**config.mk**
```make
export PLATFORM = ihp-sg13g2
export DESIGN_NAME = linebuf_ctrl
export DESIGN_NICKNAME = d
export VERILOG_FILES = /design/src/rtl/linebuf_ctrl_pkg.sv /design/src/rtl/linebuf_ctrl_delay.sv /design/src/rtl/linebuf_ctrl.sv
export SDC_FILE = /design/constraint.sdc
export NUM_CORES = 1
export LEC_CHECK = 0
export ABC_AREA = 1
export BUFFER_PORTS_ARGS = -buffer_cell sg13g2_buf_2
export CORE_MARGIN = 20
export CORE_UTILIZATION = 46
export CTS_BUF_LIST = sg13g2_buf_4 sg13g2_buf_8
export DETAILED_ROUTE_END_ITERATION = 10
export GPL_TIMING_DRIVEN = 0
export PLACE_DENSITY = 0.74
export SKIP_CTS_REPAIR_TIMING = 1
export SYNTH_ARGS = -nofsm -noshare
export SYNTH_HDL_FRONTEND = slang
export SYNTH_HIERARCHICAL = 1
export SYNTH_SLANG_ARGS = --single-unit
```
**constraint.sdc**
```tcl
create_clock -name clk -period 2.2 [get_ports clk]
set_input_delay 0.22 -clock clk [delete_from_list [all_inputs] [get_ports clk]]
set_output_delay 0.22 -clock clk [all_outputs]
set_load 0.05 [all_outputs]
```
**src/rtl/linebuf_ctrl_pkg.sv**
```systemverilog
// linebuf_ctrl_pkg: shared widths and FSM state type for the line-buffer controller
package linebuf_ctrl_pkg;
    localparam int LWIDTH = 16;
    localparam int DWIDTH = 8;
    typedef enum logic [1:0] {S_WAIT, S_FEED, S_DRAIN} state_t;
endpackage

```
**src/rtl/linebuf_ctrl_delay.sv**
```systemverilog
// linebuf_ctrl_delay: fixed-depth shift register aligning window status with the data pipe
module linebuf_ctrl_delay
    import linebuf_ctrl_pkg::*;
#(
    parameter int DEPTH = 3,
    parameter int WIDTH = 8
) (
    input  logic             clk,
    input  logic             xrst,
    input  logic [WIDTH-1:0] d,
    output logic [WIDTH-1:0] q
);
    logic [WIDTH-1:0] stage [DEPTH];
    // shift one stage per cycle, all stages cleared on reset
    always_ff @(posedge clk) begin
        if (xrst) begin
            for (int i = 0; i < DEPTH; i++) stage[i] <= '0;
        end else begin
            stage[0] <= d;
            for (int i = 1; i < DEPTH; i++) stage[i] <= stage[i-1];
        end
    end
    assign q = stage[DEPTH-1];
endmodule

```
**src/rtl/linebuf_ctrl.sv**
```systemverilog
// linebuf_ctrl: raster address generator and window-valid tracker for a line buffer
module linebuf_ctrl
    import linebuf_ctrl_pkg::*;
#(
    parameter int MAXLINE    = 5,
    parameter int MAXSIZE    = 32,
    parameter int PIPE_DELAY = 3
) (
    input  logic                          clk,
    input  logic                          xrst,
    input  logic                          req,
    input  logic [LWIDTH-1:0]             img_size,
    input  logic [LWIDTH-1:0]             fil_size,
    output logic                          ack,
    output logic                          buf_en,
    output logic [2*$clog2(MAXSIZE)-1:0]  img_addr,
    output logic                          out_valid,
    output logic [LWIDTH-1:0]             out_row,
    output logic [LWIDTH-1:0]             out_col,
    output logic                          done,
    output logic                          err
);
    localparam int AW = 2*$clog2(MAXSIZE);
    localparam int PW = 2*LWIDTH + 2;
    state_t            state;
    logic [LWIDTH-1:0] img_q, fil_q, row, col, edge_m1, fil_m1;
    logic              bad, at_last, win;
    logic [PW-1:0]     pin, pout;
    // request validation and status of the pixel issued this cycle
    always_comb begin
        bad     = fil_size == '0 || fil_size > LWIDTH'(MAXLINE) || img_size > LWIDTH'(MAXSIZE) || img_size < fil_size;
        edge_m1 = img_q - LWIDTH'(1);
        fil_m1  = fil_q - LWIDTH'(1);
        at_last = state == S_FEED && row == edge_m1 && col == edge_m1;
        win     = state == S_FEED && row >= fil_m1 && col >= fil_m1;
        pin     = {at_last, win, win ? row - fil_m1 : '0, win ? col - fil_m1 : '0};
    end
    // job sequencing: accept/reject, raster scan, then wait for the pipe to flush
    always_ff @(posedge clk) begin
        if (xrst) begin
            state    <= S_WAIT;
            buf_en   <= 1'b0;
            err      <= 1'b0;
            img_addr <= '0;
            row      <= '0;
            col      <= '0;
            img_q    <= '0;
            fil_q    <= '0;
        end else begin
            buf_en <= 1'b0;
            err    <= 1'b0;
            case (state)
                S_WAIT: if (req) begin
                    if (bad) err <= 1'b1;
                    else begin
                        state    <= S_FEED;
                        buf_en   <= 1'b1;
                        img_addr <= '0;
                        row      <= '0;
                        col      <= '0;
                        img_q    <= img_size;
                        fil_q    <= fil_size;
                    end
                end
                S_FEED: if (at_last) state <= S_DRAIN;
                else begin
                    img_addr <= img_addr + AW'(1);
                    col      <= col == edge_m1 ? '0 : col + LWIDTH'(1);
                    row      <= col == edge_m1 ? row + LWIDTH'(1) : row;
                end
                S_DRAIN: if (done) state <= S_WAIT;
                default: state <= S_WAIT;
            endcase
        end
    end
    linebuf_ctrl_delay #(.DEPTH(PIPE_DELAY), .WIDTH(PW)) u_delay (
        .clk  (clk),
        .xrst (xrst),
        .d    (pin),
        .q    (pout)
    );
    assign {done, out_valid, out_row, out_col} = pout;
    assign ack = state == S_WAIT;
endmodule

```
* After elaboration in Yosys (flattened, before gate mapping)
Memory sizes are Yosys's and may differ from the RTL's.
Index checks and enable logic that the tools add are counted.
** Cells by class
- Add/sub/neg operators :: 7
- Multiply operators :: 0
- Divide/modulo/power cells :: 0
- Order comparisons :: 5
- Equal/unequal tests :: 10
- Shift operators :: 0
- Multiplexer cells :: 27
- Bitwise gates (word level) :: 6
- Reductions and logical operators :: 15
** Operators with widths (count)
- $mux W16 :: 8
- $mux W34 :: 3
- $pmux W16 S2 :: 2
- $add A16 B1 Y16 const B :: 2
- $eq A16 B16 Y1 :: 2
- $ge A16 B16 Y1 :: 2
- $sub A16 B1 Y16 const B :: 2
- $sub A16 B16 Y16 :: 2
- $mux W10 :: 3
- $pmux W10 S2 :: 1
- $gt A16 B3 Y1 const B :: 1
- $gt A16 B6 Y1 const B :: 1
- $logic_not A16 Y1 :: 1
- $lt A16 B16 Y1 :: 1
- $add A10 B1 Y10 const B :: 1
- $ne A2 B2 Y1 const B :: 5
- $mux W2 :: 4
- $reduce_and A4 Y1 :: 2
- $pmux W2 S3 :: 1
- $mux W1 :: 5
- $reduce_and A5 Y1 :: 1
- $logic_and A1 B1 Y1 :: 4
- $logic_or A1 B1 Y1 :: 3
- $not A1 Y1 :: 3
- 8 further kinds :: 10
** Word-level totals
- Bits in registers :: 78
- Latch bits :: 0
- Memory bits (writable) :: 102
- ROM bits :: 0
- Input port bits :: 35
- Memories :: 1
** Memories
- u_delay.stage :: words 3, bits a word 34, rd ports 3, clocked after Yosys merged registers in 0, write ports 3, RTL line linebuf_ctrl_delay.sv:13 : logic [WIDTH-1:0] stage [DEPTH];

* Logic depth before layout (Yosys ltp)
Gate-level depths: netlist of the first run.
- Word-level depth :: 7
- Gate-level depth with buffers :: 32
- Depth with buffers taken out :: 31

* By module
The synthesis of the first run kept the hierarchy.
** By module, submodules not included
- linebuf_ctrl :: instances 1, cells an instance 927, area an instance 11198.2 µm², seq. area each 3821.1 µm²
- linebuf_ctrl_delay :: instances 1, cells an instance 353, area an instance 7286.6 µm², seq. area each 4996.9 µm²

* Least setup slack after synthesis of the first run
Ideal clock, no wire load.
- Path kind :: reg2reg
- Start :: register fil_q[0]
- End :: memory u_delay/stage[0][20] (netlist name)
- Arrival time :: 2098 ps
- Data required time :: 2082 ps
- Path slack :: -15 ps
- Stages on the path, launching flop included :: 26
- Clock period less this slack :: 2215 ps
- Cell sequence :: dfrbpq_1 buf_4 nor2_2 nand2b_2 nor2_2 nand2_2 nor2_2 nand2b_2 xnor2_1 nand2_1 nor2b_1 nand3_1 nand2_2 nand3_1 nand2_2 nand3_1 nand2_1 nand2_1 nand2_2 nand3_1 a21oi_2 nand2_2 buf_4 nor2_2 inv_1 nor2_2
** RTL lines
- start: declaration :: RTL line linebuf_ctrl.sv:26 : logic [LWIDTH-1:0] img_q, fil_q, row, col, edge_m1, fil_m1;
- start signal: assignment :: RTL line linebuf_ctrl.sv:62 : fil_q <= fil_size;
- end: declaration :: RTL line linebuf_ctrl_delay.sv:13

* Worst setup path after layout of the first run
- Start :: register img_q[0]
- End :: register row[11]
** Between the ends
- Cells in the longest elaborated chain, start to end :: 6
- Elaborated cells on any way between the ends :: 8
** RTL lines
- start: declaration :: RTL line linebuf_ctrl.sv:26
- start signal: assignment :: RTL line linebuf_ctrl.sv:61 : img_q <= img_size;
- $sub A16 B1 Y16 (*) :: RTL line linebuf_ctrl.sv:32 : edge_m1 = img_q - LWIDTH'(1);
- $eq A16 B16 Y1 :: RTL line linebuf_ctrl.sv:34 : at_last = state == S_FEED && row == edge_m1 && col == edge_m1;
- $logic_and A1 B1 Y1 (2 in a row) :: RTL line linebuf_ctrl.sv:34
- $ne A2 B2 Y1 (no source line)
- $reduce_and A5 Y1 (no source line) (*)
- end signal: assignment :: RTL line linebuf_ctrl.sv:69 : row <= col == edge_m1 ? row + LWIDTH'(1) : row;
- end: declaration :: RTL line linebuf_ctrl.sv:26
Mark *: on every way between the ends. The rest lies on a longest branch, timed or not.
A chain may end at the register's enable or synchronous reset.

==> results of run 1 <==
==> cell type report <==
class                   instances  area, um2  share of cell area (%)
plain buffers                  73       1150                    4.85
clock inverters                12       65.3                   0.276
repair buffers                173       1910                    8.06
clock buffers                  49       1160                    4.89
flip-flops and latches        180       8820                    37.3
multi-input cells             774       7780                    32.9
tie cells                     180       1310                    5.53
inverters                     251       1450                    6.14
==> final timing paths <==
check | slack (ns) | cells after the start | startpoint | end
worst min register to register | 0.24 | 2 | u_delay/stage[0][65]$_SDFF_PP0_ | u_delay/stage[0][99]$_SDFF_PP0_
worst min-delay path | 0.1 | 3 | xrst | u_delay/stage[0][99]$_SDFF_PP0_
worst max-delay path | -0.47 | 22 | img_q[0]$_SDFFE_PP0P_ | row[11]$_SDFFE_PP0P_
worst max register to register | -0.47 | 22 | img_q[0]$_SDFFE_PP0P_ | row[11]$_SDFFE_PP0P_
==> power groups by stage <==
stage / registers, mW / logic [mW] / clock network, mW
after floorplan: 4.47 / 0.126 / 0
after global placement: 4.47 / 0.173 / 0
after detailed placement: 4.47 / 0.191 / 0
after CTS: 4.43 / 0.191 / 2.68
after global routing: 4.43 / 0.227 / 2.83
final: 4.43 / 0.203 / 2.63
==> layer usage <==
layer | GRT usage, % | up-vias
Metal1 | - | 4633
Metal2 | 18.1 | 3615
Metal3 | 11.2 | 194
Metal4 | 0.414 | 2
Metal5 | 0 | -
==> critical path, cell delays in order, from the launching register on <==
cell      delay, ns
dfrbpq_1       0.18
buf_8          0.08
nor2_2         0.10
nand3b_1       0.20
nor2_1         0.11
nand2b_1       0.14
nand2_1        0.13
xnor2_1        0.12
nand3_1        0.11
nor4_1         0.16
nand3_1        0.14
nor3_1         0.11
nand3_1        0.11
nor3_2         0.14
nand2_2        0.13
nand2_2        0.11
nor2_2         0.07
buf_8          0.09
buf_16         0.08
inv_16         0.03
buf_16         0.07
buf_16         0.07
a21oi_2        0.06
==> stage by stage <==
step	cell area, um2	setup WS, ns	cells	total power, mW
after floorplan	19800	-0.000486	1458	4.60
after global placement	20500	-0.421	1538	4.64
after detailed placement	20700	-0.663	1569	4.66
after CTS	22000	-0.678	1630	7.30
after global routing	23600	-0.679	1692	7.48
final	23600	-0.473	1692	7.26
==> logic make-up after synthesis <==
| kind of cell | after synthesis | synth area share (%) |
|---|---|---|
| other | 2 | 0.0785 |
| DFF | 180 | 47.7 |
| buffers and inverters | 324 | 13.0 |
| xor gates and xnor gates | 81 | 6.36 |
| and+or+nand+nor | 568 | 26.6 |
| AOI/OAI and AO/OA | 125 | 6.30 |
==> flip-flops by register name, summed over array words and instances (netlist names) <==
| register | flops |
|---|---|
| row | 16 |
| buf_en | 1 |
| fil_q | 16 |
| err | 1 |
| u_delay/stage | 102 |
| state | 2 |
| img_q | 16 |
| img_addr | 10 |
| col | 16 |
==> cells in the mapped netlist <==
master      n  area [um2]
a21oi_1    87         789
buf_8       7         165
nand3_1    63         572
nand3b_1    6        76.2
tiehi       2        14.5
o21ai_1    27         245
nor3_2      3        49.0
nand2b_1   19         172
buf_16      9         408
dfrbpq_1  180        8820
a22oi_1     8        86.8
and3_1      1        12.7
a21oi_2     1        14.5
nand2_2     9        98.0
nand2_1   177        1280
nor2_1    133         965
inv_4       1        10.9
nor2_2    104        1130
nor2b_1    18         163
buf_2       5        45.4
nand2b_2    6        87.1
xor2_1     15         218
nor4_1     11         120
buf_4       3        43.5
and2_1      1        9.07
inv_2       8        58.1
buf_1      49         356
nor3_1     10        90.7
inv_1     242        1320
xnor2_1    66         958
nand4_1     7        76.2
a221oi_1    2        29.0
==> impl_metrics.py, run 1 <==
metrics = {
    "run_status": {
        "status": "finished with violations",
        "violations": "fanout limit, setup timing",
    },
    "worst_setup_path": {
        "worstPathArrival_ns": 2.85,
        "cp-end-kind": "flip-flop",
        "crit_fanout": 8,
        "start_kind": "flip-flop",
        "required_ns": 2.38,
        "crit_type": "flip-flop to flip-flop",
    },
    "floorplanning": {
        "die_h_um": 240,
        "core_mm2": 0.0393,
        "nWellTaps": 0,
        "ios": 82,
        "start_util_pct": 47.0,
        "die_area_mm2": 0.0578,
        "rows": 52,
        "fp.dieW_um": 240,
    },
    "cts": {
        "clock_sinks": 180,
        "cts_root_buffer": "buf_8",
        "cts_tree": "done",
        "htreeDepth": 5,
        "cts_max_path_buffers": 3,
        "cts_made_buffers": 49,
        "clk_pin_slew_ns": 0.03,
        "clock_latency_ns": 0.31,
    },
    "placement": {
        "gp_congestion": 0.546,
        "dp_hpwl_mm": 24.6,
        "io_buffers": 80,
    },
    "finish": {
        "n_antenna_cell": 0,
        "final_util_pct": 60.1,
        "nNetsFinal": 1717,
        "layout_commonest_cell": "inv_1",
        "mostFrequentLayoutCells": "238 x inv_1, 180 x tiehi, 179 x dfrbpq_1",
        "drive_above_1_share_pct": 26.6,
        "fillers": 2109,
        "area_growth_pct": 27.8,
    },
    "synthesis": {
        "ys_warn_count": 5,
        "synth_seq_area_share_pct": 47.7,
        "ys_seq_elements": 180,
        "avgSynthCellArea_um2": 14.4,
        "syn-cell-area_mm2": 0.0185,
        "synthCells": 1280,
        "ys_types": 32,
    },
    "drt": {
        "wl_metal4_mm": 1.52,
        "drt_iter0_markers": 363,
        "wl_metal3_mm": 13.3,
        "post_drt_wl_per_cell_um": 19.6,
        "ant_nets": 0,
        "viasPerCell": 4.99,
        "drcViolationCount": 0,
        "dr.pass1.iters": 4,
        "routed-via-count": 8444,
        "wl_metal2_mm": 18.3,
        "totalWireLength_mm": 33.2,
        "routed.top_layer": "Metal5",
    },
    "power_and_ir_drop": {
        "switching_power_mw": 1.11,
        "power_density_mw_per_mm2": 307,
        "power_frac_comb_pct": 2.8,
        "netSwitchingFraction_pct": 15.3,
        "internal_power_mw": 6.15,
        "clkPwrFrac_pct": 36.2,
        "power_leakage_nw": 1130,
        "ir_drop_uv": 8250,
        "power_frac_seq_pct": 61.0,
    },
    "global_route": {
        "track_usage_pct": 7.24,
        "grt_max_degree": 17,
        "grt_pass1_vias": 8111,
        "grt_antenna_before_repair": 0,
        "overflow": 0,
        "grt_pass1_wl_mm": 49.5,
    },
    "sta": {
        "finalSetupViolCount": 78,
        "fin_worst_skew_ns": 0.0120,
        "setup_tns_ns": -30.07,
        "finalHoldViolations": 0,
        "fin_ws_ns": -0.473,
        "period_share_pct": 122,
        "drv_fanout": 1,
        "slew_headroom_pct": 75.8,
        "grt_setup_unrepaired": "true",
        "worst_pin_slew_ns": 0.608,
        "period_needed_ns": 2.67,
        "timing.fmax_mhz": 374,
        "slew_violations": 0,
        "whs_ns": 0.0989,
    },
    "worst_hold_path": {
        "hp-class": "input pin to flip-flop",
    },
    "flow_run": {
        "maxCapViolCount": 0,
    },
}
Power figures use the tool's default switching activity.
==> inputs of run 2 (changes only) <==
--- a/config.mk
+++ b/config.mk
@@ -8,11 +8,11 @@
 export ABC_AREA = 1
 export BUFFER_PORTS_ARGS = -buffer_cell sg13g2_buf_2
 export CORE_MARGIN = 20
-export CORE_UTILIZATION = 46
+export CORE_UTILIZATION = 45
 export CTS_BUF_LIST = sg13g2_buf_4 sg13g2_buf_8
 export DETAILED_ROUTE_END_ITERATION = 10
 export GPL_TIMING_DRIVEN = 0
-export PLACE_DENSITY = 0.74
+export PLACE_DENSITY = 0.72
 export SKIP_CTS_REPAIR_TIMING = 1
 export SYNTH_ARGS = -nofsm -noshare
 export SYNTH_HDL_FRONTEND = slang
==> run 2 against run 1 <==
  * The flow still finishes with violations (fanout limit, setup timing)
  * Via count down 1.4%
  * Clock power about the same
  * Clock-buffer cell count unchanged
  * Critical endpoint is now u_delay/stage[0][14]$_SDFF_PP0_
==> impl_metrics.py, run 2 (synthesized netlist as in run 1, its figures left out) <==
metrics = {
    "finish": {
        "final_util_pct": 59.7,
        "layout_commonest_cell": "inv_1",
        "fillers": 2105,
        "multi_input_area_mm2": 0.00773,
        "drive_above_1_share_pct": 26.2,
        "ff_latch_area_mm2": 0.00882,
        "mostFrequentLayoutCells": "233 x inv_1, 180 x tiehi, 178 x dfrbpq_1",
        "nNetsFinal": 1724,
        "area_growth_pct": 28.3,
        "largest_reg_flops": 102,
        "regMostFlops": "u_delay/stage",
        "n_antenna_cell": 0,
    },
    "global_route": {
        "grt_antenna_before_repair": 0,
        "grt_pass1_wl_mm": 48.5,
        "track_usage_pct": 7.02,
        "overflow": 0,
        "grt_max_degree": 17,
        "grt_pass1_vias": 7923,
    },
    "floorplanning": {
        "fp.dieW_um": 243,
        "core_mm2": 0.0397,
        "nWellTaps": 0,
        "start_util_pct": 46.5,
        "die_h_um": 243,
        "rows": 52,
        "ios": 82,
        "die_area_mm2": 0.0589,
    },
    "placement": {
        "io_buffers": 80,
        "post-place-ws_ns": -0.682,
        "dp_hpwl_mm": 24.4,
        "gp_congestion": 0.537,
    },
    "worst_hold_path": {
        "hp-class": "input pin to flip-flop",
    },
    "cts": {
        "htreeDepth": 5,
        "cts_max_path_buffers": 3,
        "clk_pin_slew_ns": 0.03,
        "clock_latency_ns": 0.31,
        "cts_root_buffer": "buf_8",
        "cts_made_buffers": 49,
        "clock_sinks": 180,
        "cts_tree": "done",
    },
    "drt": {
        "dr.pass1.iters": 5,
        "routed-via-count": 8328,
        "viasPerCell": 4.90,
        "drt_iter0_markers": 335,
        "totalWireLength_mm": 32.8,
        "post_drt_wl_per_cell_um": 19.3,
        "drcViolationCount": 0,
        "ant_nets": 0,
    },
    "sta": {
        "finalHoldViolations": 0,
        "period_needed_ns": 2.67,
        "finalSetupViolCount": 78,
        "slew_headroom_pct": 75.4,
        "timing.fmax_mhz": 374,
        "fin_ws_ns": -0.474,
        "worst_pin_slew_ns": 0.617,
        "period_share_pct": 122,
        "drv_fanout": 1,
        "fin_worst_skew_ns": 0.0102,
        "grt_setup_unrepaired": "true",
        "slew_violations": 0,
    },
    "power_and_ir_drop": {
        "power_density_mw_per_mm2": 306,
        "ir_drop_uv": 8430,
        "power_leakage_nw": 1150,
    },
    "flow_run": {
        "maxCapViolCount": 0,
    },
    "worst_setup_path": {
        "worstPathArrival_ns": 2.85,
        "start_kind": "flip-flop",
        "crit_type": "flip-flop to flip-flop",
        "crit_fanout": 8,
        "cp-end-kind": "flip-flop",
        "required_ns": 2.37,
    },
    "run_status": {
        "violations": "fanout limit, setup timing",
        "status": "finished with violations",
    },
}
==> run 2: changes by cell type in the layout (fill, tap and decap cells not counted), moves of 2 or more <==
cell     change
nand2_2      -8
buf_8        -3
nand2_1      +8
inv_1        -5
buf_16       +3
buf_2        +2
nor2_1       +4
buf_1        +5
nor2_2       -4
inv_2        +5
==> run 2: critical path, stage by stage, from the launching register on <==
cell and delay, ns:
dfrbpq_1 0.18, buf_8 0.08, nor2_2 0.07, nand2b_2 0.08, nor2_2 0.10, nand2_2 0.09, nor2_2 0.09, nand2b_2 0.09
nor3_2 0.17, nand2b_1 0.13, xor2_1 0.13, inv_2 0.06, buf_1 0.09, nor2_2 0.05, nor2b_2 0.07, nand3_1 0.11
nand2_1 0.08, nand3_1 0.13, nand2_1 0.07, nand3_1 0.13, nand3_1 0.09, nand2_2 0.06, buf_8 0.10, buf_8 0.09
buf_16 0.08, nor2_2 0.04, inv_1 0.04, nor2_1 0.06
==> run 2: through the flow <==
step | setup TNS (ns) | power (mW) | area (um2) | hold WS [ns] | std cells
finish | -30.40 | 7.26 | 23700 | 0.0981 | 1699
global route | -45.05 | 7.46 | 23700 | 0.0738 | 1699
CTS | -41.08 | 7.28 | 22000 | 0.0770 | 1630
detailed placement | -38.91 | 4.66 | 20700 | 0.240 | 1569
global placement | -24.82 | 4.64 | 20500 | 0.241 | 1538
floorplan | -0.00132 | 4.60 | 19800 | 0.236 | 1458
==> run 2: power breakdown <==
group / switching (mW) / internal, mW
logic: 0.129 / 0.0738
clock network: 0.981 / 1.65
registers: 0.000188 / 4.43
==> run 2: metal layers <==
layer | vias up | GRT usage (%) | routed length [um]
Metal3 | 161 | 10.9 | 13300
Metal5 | - | 0 | 1
Metal4 | 2 | 0.104 | 1320
Metal2 | 3507 | 17.9 | 18200
Metal1 | 4658 | - | -
==> run 2: final timing paths <==
check,startpoint,to,slack [ns],cells past startpoint
min,req,err$_SDFF_PP0_,0.1,3
max,fil_q[0]$_SDFFE_PP0P_,u_delay/stage[0][14]$_SDFF_PP0_,-0.47,27
max reg2reg,fil_q[0]$_SDFFE_PP0P_,u_delay/stage[0][14]$_SDFF_PP0_,-0.47,27
min reg2reg,u_delay/stage[0][65]$_SDFF_PP0_,u_delay/stage[0][99]$_SDFF_PP0_,0.25,2
==> run 2: layout make-up <==
cell class                      count  area share (%)
Buffer                             72            4.83
Clock buffer                       49            4.87
Clock inverter                     12           0.276
Inverter                          251            6.15
Multi-Input combinational cell    774            32.6
Sequential cell                   180            37.2
Tie cell                          180            5.51
Timing Repair Buffer              181            8.55
==> inputs of run 3 (changes only) <==
--- a/config.mk
+++ b/config.mk
@@ -13,6 +13,7 @@
 export DETAILED_ROUTE_END_ITERATION = 10
 export GPL_TIMING_DRIVEN = 0
 export PLACE_DENSITY = 0.72
+export RECOVER_POWER = 25
 export SKIP_CTS_REPAIR_TIMING = 1
 export SYNTH_ARGS = -nofsm -noshare
 export SYNTH_HDL_FRONTEND = slang
==> run 3 against run 2 <==
  * The flow still finishes with violations (fanout limit, setup timing)
  * Cell area down 1.3%
  * Sequential cell count unchanged
  * Utilization decreased by 0.79 points
  * Clock skew about the same
  * Sequential power hardly changed
  * Via count hardly changed
  * Cell count unchanged
==> impl_metrics.py, run 3 (synthesized netlist as in run 1, its figures left out) <==
metrics = {
    "run_status": {
        "status": "finished with violations",
        "violations": "fanout limit, setup timing",
    },
    "global_route": {
        "grt_max_degree": 17,
        "overflow": 0,
        "grt_pass1_wl_mm": 48.5,
        "grt_pass1_vias": 7923,
        "track_usage_pct": 7.02,
        "grt_antenna_before_repair": 0,
    },
    "floorplanning": {
        "nWellTaps": 0,
        "rows": 52,
        "ios": 82,
        "die_area_mm2": 0.0589,
        "fp.dieW_um": 243,
        "start_util_pct": 46.5,
        "die_h_um": 243,
        "core_mm2": 0.0397,
    },
    "worst_setup_path": {
        "r2r_end": "u_delay/stage[0][14]$_SDFF_PP0_",
        "crit_type": "flip-flop to flip-flop",
        "required_ns": 2.37,
        "r2r_start": "fil_q[0]$_SDFFE_PP0P_",
        "start_kind": "flip-flop",
        "crit_fanout": 8,
        "ff2ff_path_depth": 27,
        "r2r_setup_slack_ns": -0.48,
        "worstPathArrival_ns": 2.85,
        "cp-end-kind": "flip-flop",
    },
    "worst_hold_path": {
        "hp-class": "input pin to flip-flop",
        "hold_start": "req",
        "hold_depth": 3,
        "min_to": "err$_SDFF_PP0_",
    },
    "finish": {
        "area_growth_pct": 26.6,
        "final_cell_count_no_fill": 1699,
        "mostFrequentLayoutCells": "233 x inv_1, 180 x tiehi, 178 x dfrbpq_1",
        "largest_reg_flops": 102,
        "layout_commonest_cell": "inv_1",
        "regMostFlops": "u_delay/stage",
        "n_antenna_cell": 0,
        "drive_above_1_share_pct": 24.1,
        "nNetsFinal": 1724,
    },
    "sta": {
        "worst_pin_slew_ns": 0.322,
        "fin_worst_skew_ns": 0.00999,
        "drv_fanout": 1,
        "timing.fmax_mhz": 374,
        "grt_setup_unrepaired": "true",
        "period_share_pct": 122,
        "finalHoldViolations": 0,
        "slew_headroom_pct": 87.2,
        "finalSetupViolCount": 78,
        "period_needed_ns": 2.68,
        "fin_ws_ns": -0.475,
        "slew_violations": 0,
    },
    "drt": {
        "dr.pass1.iters": 4,
        "ant_nets": 0,
        "viasPerCell": 4.91,
        "drt_iter0_markers": 323,
        "post_drt_wl_per_cell_um": 19.3,
        "drcViolationCount": 0,
        "routed-via-count": 8335,
        "totalWireLength_mm": 32.8,
    },
    "cts": {
        "clock_latency_ns": 0.31,
        "clock_sinks": 180,
        "cts_tree": "done",
        "htreeDepth": 5,
        "cts_max_path_buffers": 3,
        "cts_root_buffer": "buf_8",
        "clk_pin_slew_ns": 0.03,
        "cts_made_buffers": 49,
    },
    "placement": {
        "dp.cells": 1569,
        "dp_hpwl_mm": 24.4,
        "io_buffers": 80,
        "gp_congestion": 0.537,
    },
    "power_and_ir_drop": {
        "ir_drop_uv": 8410,
        "power_mw": 7.23,
        "power_frac_seq_pct": 61.3,
        "power_leakage_nw": 1150,
        "internal_power_mw": 6.13,
        "clkPwrFrac_pct": 36.3,
        "switching_power_mw": 1.10,
        "power_density_mw_per_mm2": 309,
        "netSwitchingFraction_pct": 15.2,
        "power_frac_comb_pct": 2.4,
    },
    "flow_run": {
        "maxCapViolCount": 0,
    },
}
## run 3: cell types whose count changed in the layout (fill, tap and decap cells not counted), sizes merged
| cell | delta |
|---|---|
| buf | -3 |
| dlygate4sd3 | +3 |
## run 3: how the worst max path moves through the flow
| stage | start | to | slack, ns | cells past startpoint |
|---|---|---|---|---|
| after global routing | fil_q[0]$_SDFFE_PP0P_ | u_delay/stage[0][2]$_SDFF_PP0_ | -0.71 | 27 |
| final | fil_q[0]$_SDFFE_PP0P_ | u_delay/stage[0][14]$_SDFF_PP0_ | -0.48 | 27 |
| after floorplan | fil_q[0]$_SDFFE_PP0P_ | u_delay/stage[0][29]$_SDFF_PP0_ | -0.0005 | 24 |
| after detailed placement | fil_q[0]$_SDFFE_PP0P_ | u_delay/stage[0][20]$_SDFF_PP0_ | -0.68 | 25 |
| after CTS | fil_q[0]$_SDFFE_PP0P_ | u_delay/stage[0][20]$_SDFF_PP0_ | -0.71 | 25 |
| after global placement | fil_q[0]$_SDFFE_PP0P_ | u_delay/stage[0][10]$_SDFF_PP0_ | -0.42 | 24 |
## run 3: stage by stage
stage	utilization, %	hold slack (ns)	worst slack (ns)	instance area, um2	setup TNS (ns)
floorplan	-	0.236	-0.000486	19800	-0.00132
global placement	51.7	0.241	-0.424	20500	-24.82
detailed placement	52.2	0.240	-0.682	20700	-38.91
CTS	55.3	0.0770	-0.705	22000	-41.08
global route	58.9	0.0788	-0.707	23400	-45.05
finish	58.9	0.0993	-0.475	23400	-30.62
## run 3: final cells by class
cell class | instances | area, um2
clock buffer | 49 | 1160
clock inverter | 12 | 65.3
buffer | 72 | 889
inverter | 251 | 1460
multi-input combinational | 774 | 7710
timing repair buffer | 181 | 1980
sequential | 180 | 8820
fill | 2140 | 16300
tie | 180 | 1310
## run 3: critical path, cell delays in order, from the launching register on
cell and delay (ns):
dfrbpq_1 0.18, buf_8 0.08, nor2_2 0.07, nand2b_2 0.08, nor2_2 0.10, nand2_2 0.09
nor2_2 0.09, nand2b_2 0.09, nor3_2 0.17, nand2b_1 0.13, nor2_2 0.09, inv_1 0.05
nor2_2 0.06, inv_1 0.06, nor3_2 0.13, xnor2_1 0.12, inv_1 0.06, nand2_1 0.06
nor2b_2 0.13, nand3_1 0.13, a21oi_2 0.11, nand2_2 0.07, buf_8 0.10, buf_8 0.09
buf_16 0.08, nor2_2 0.04, inv_1 0.04, nor2_1 0.06
## run 3: per-layer routing
metal | wire length (um) | GRT usage, %
Metal2 | 18200 | 17.9
Metal3 | 13300 | 10.9
Metal4 | 1330 | 0.104
Metal5 | 0 | 0
## run 3: power by group through the flow
stage                     Clock, mW  Combinational [mW]  Sequential, mW
after floorplan                   0               0.126            4.47
after global placement            0               0.173            4.47
after detailed placement          0               0.190            4.47
after CTS                      2.66               0.190            4.43
after global routing           2.81               0.199            4.43
final                          2.62               0.175            4.43
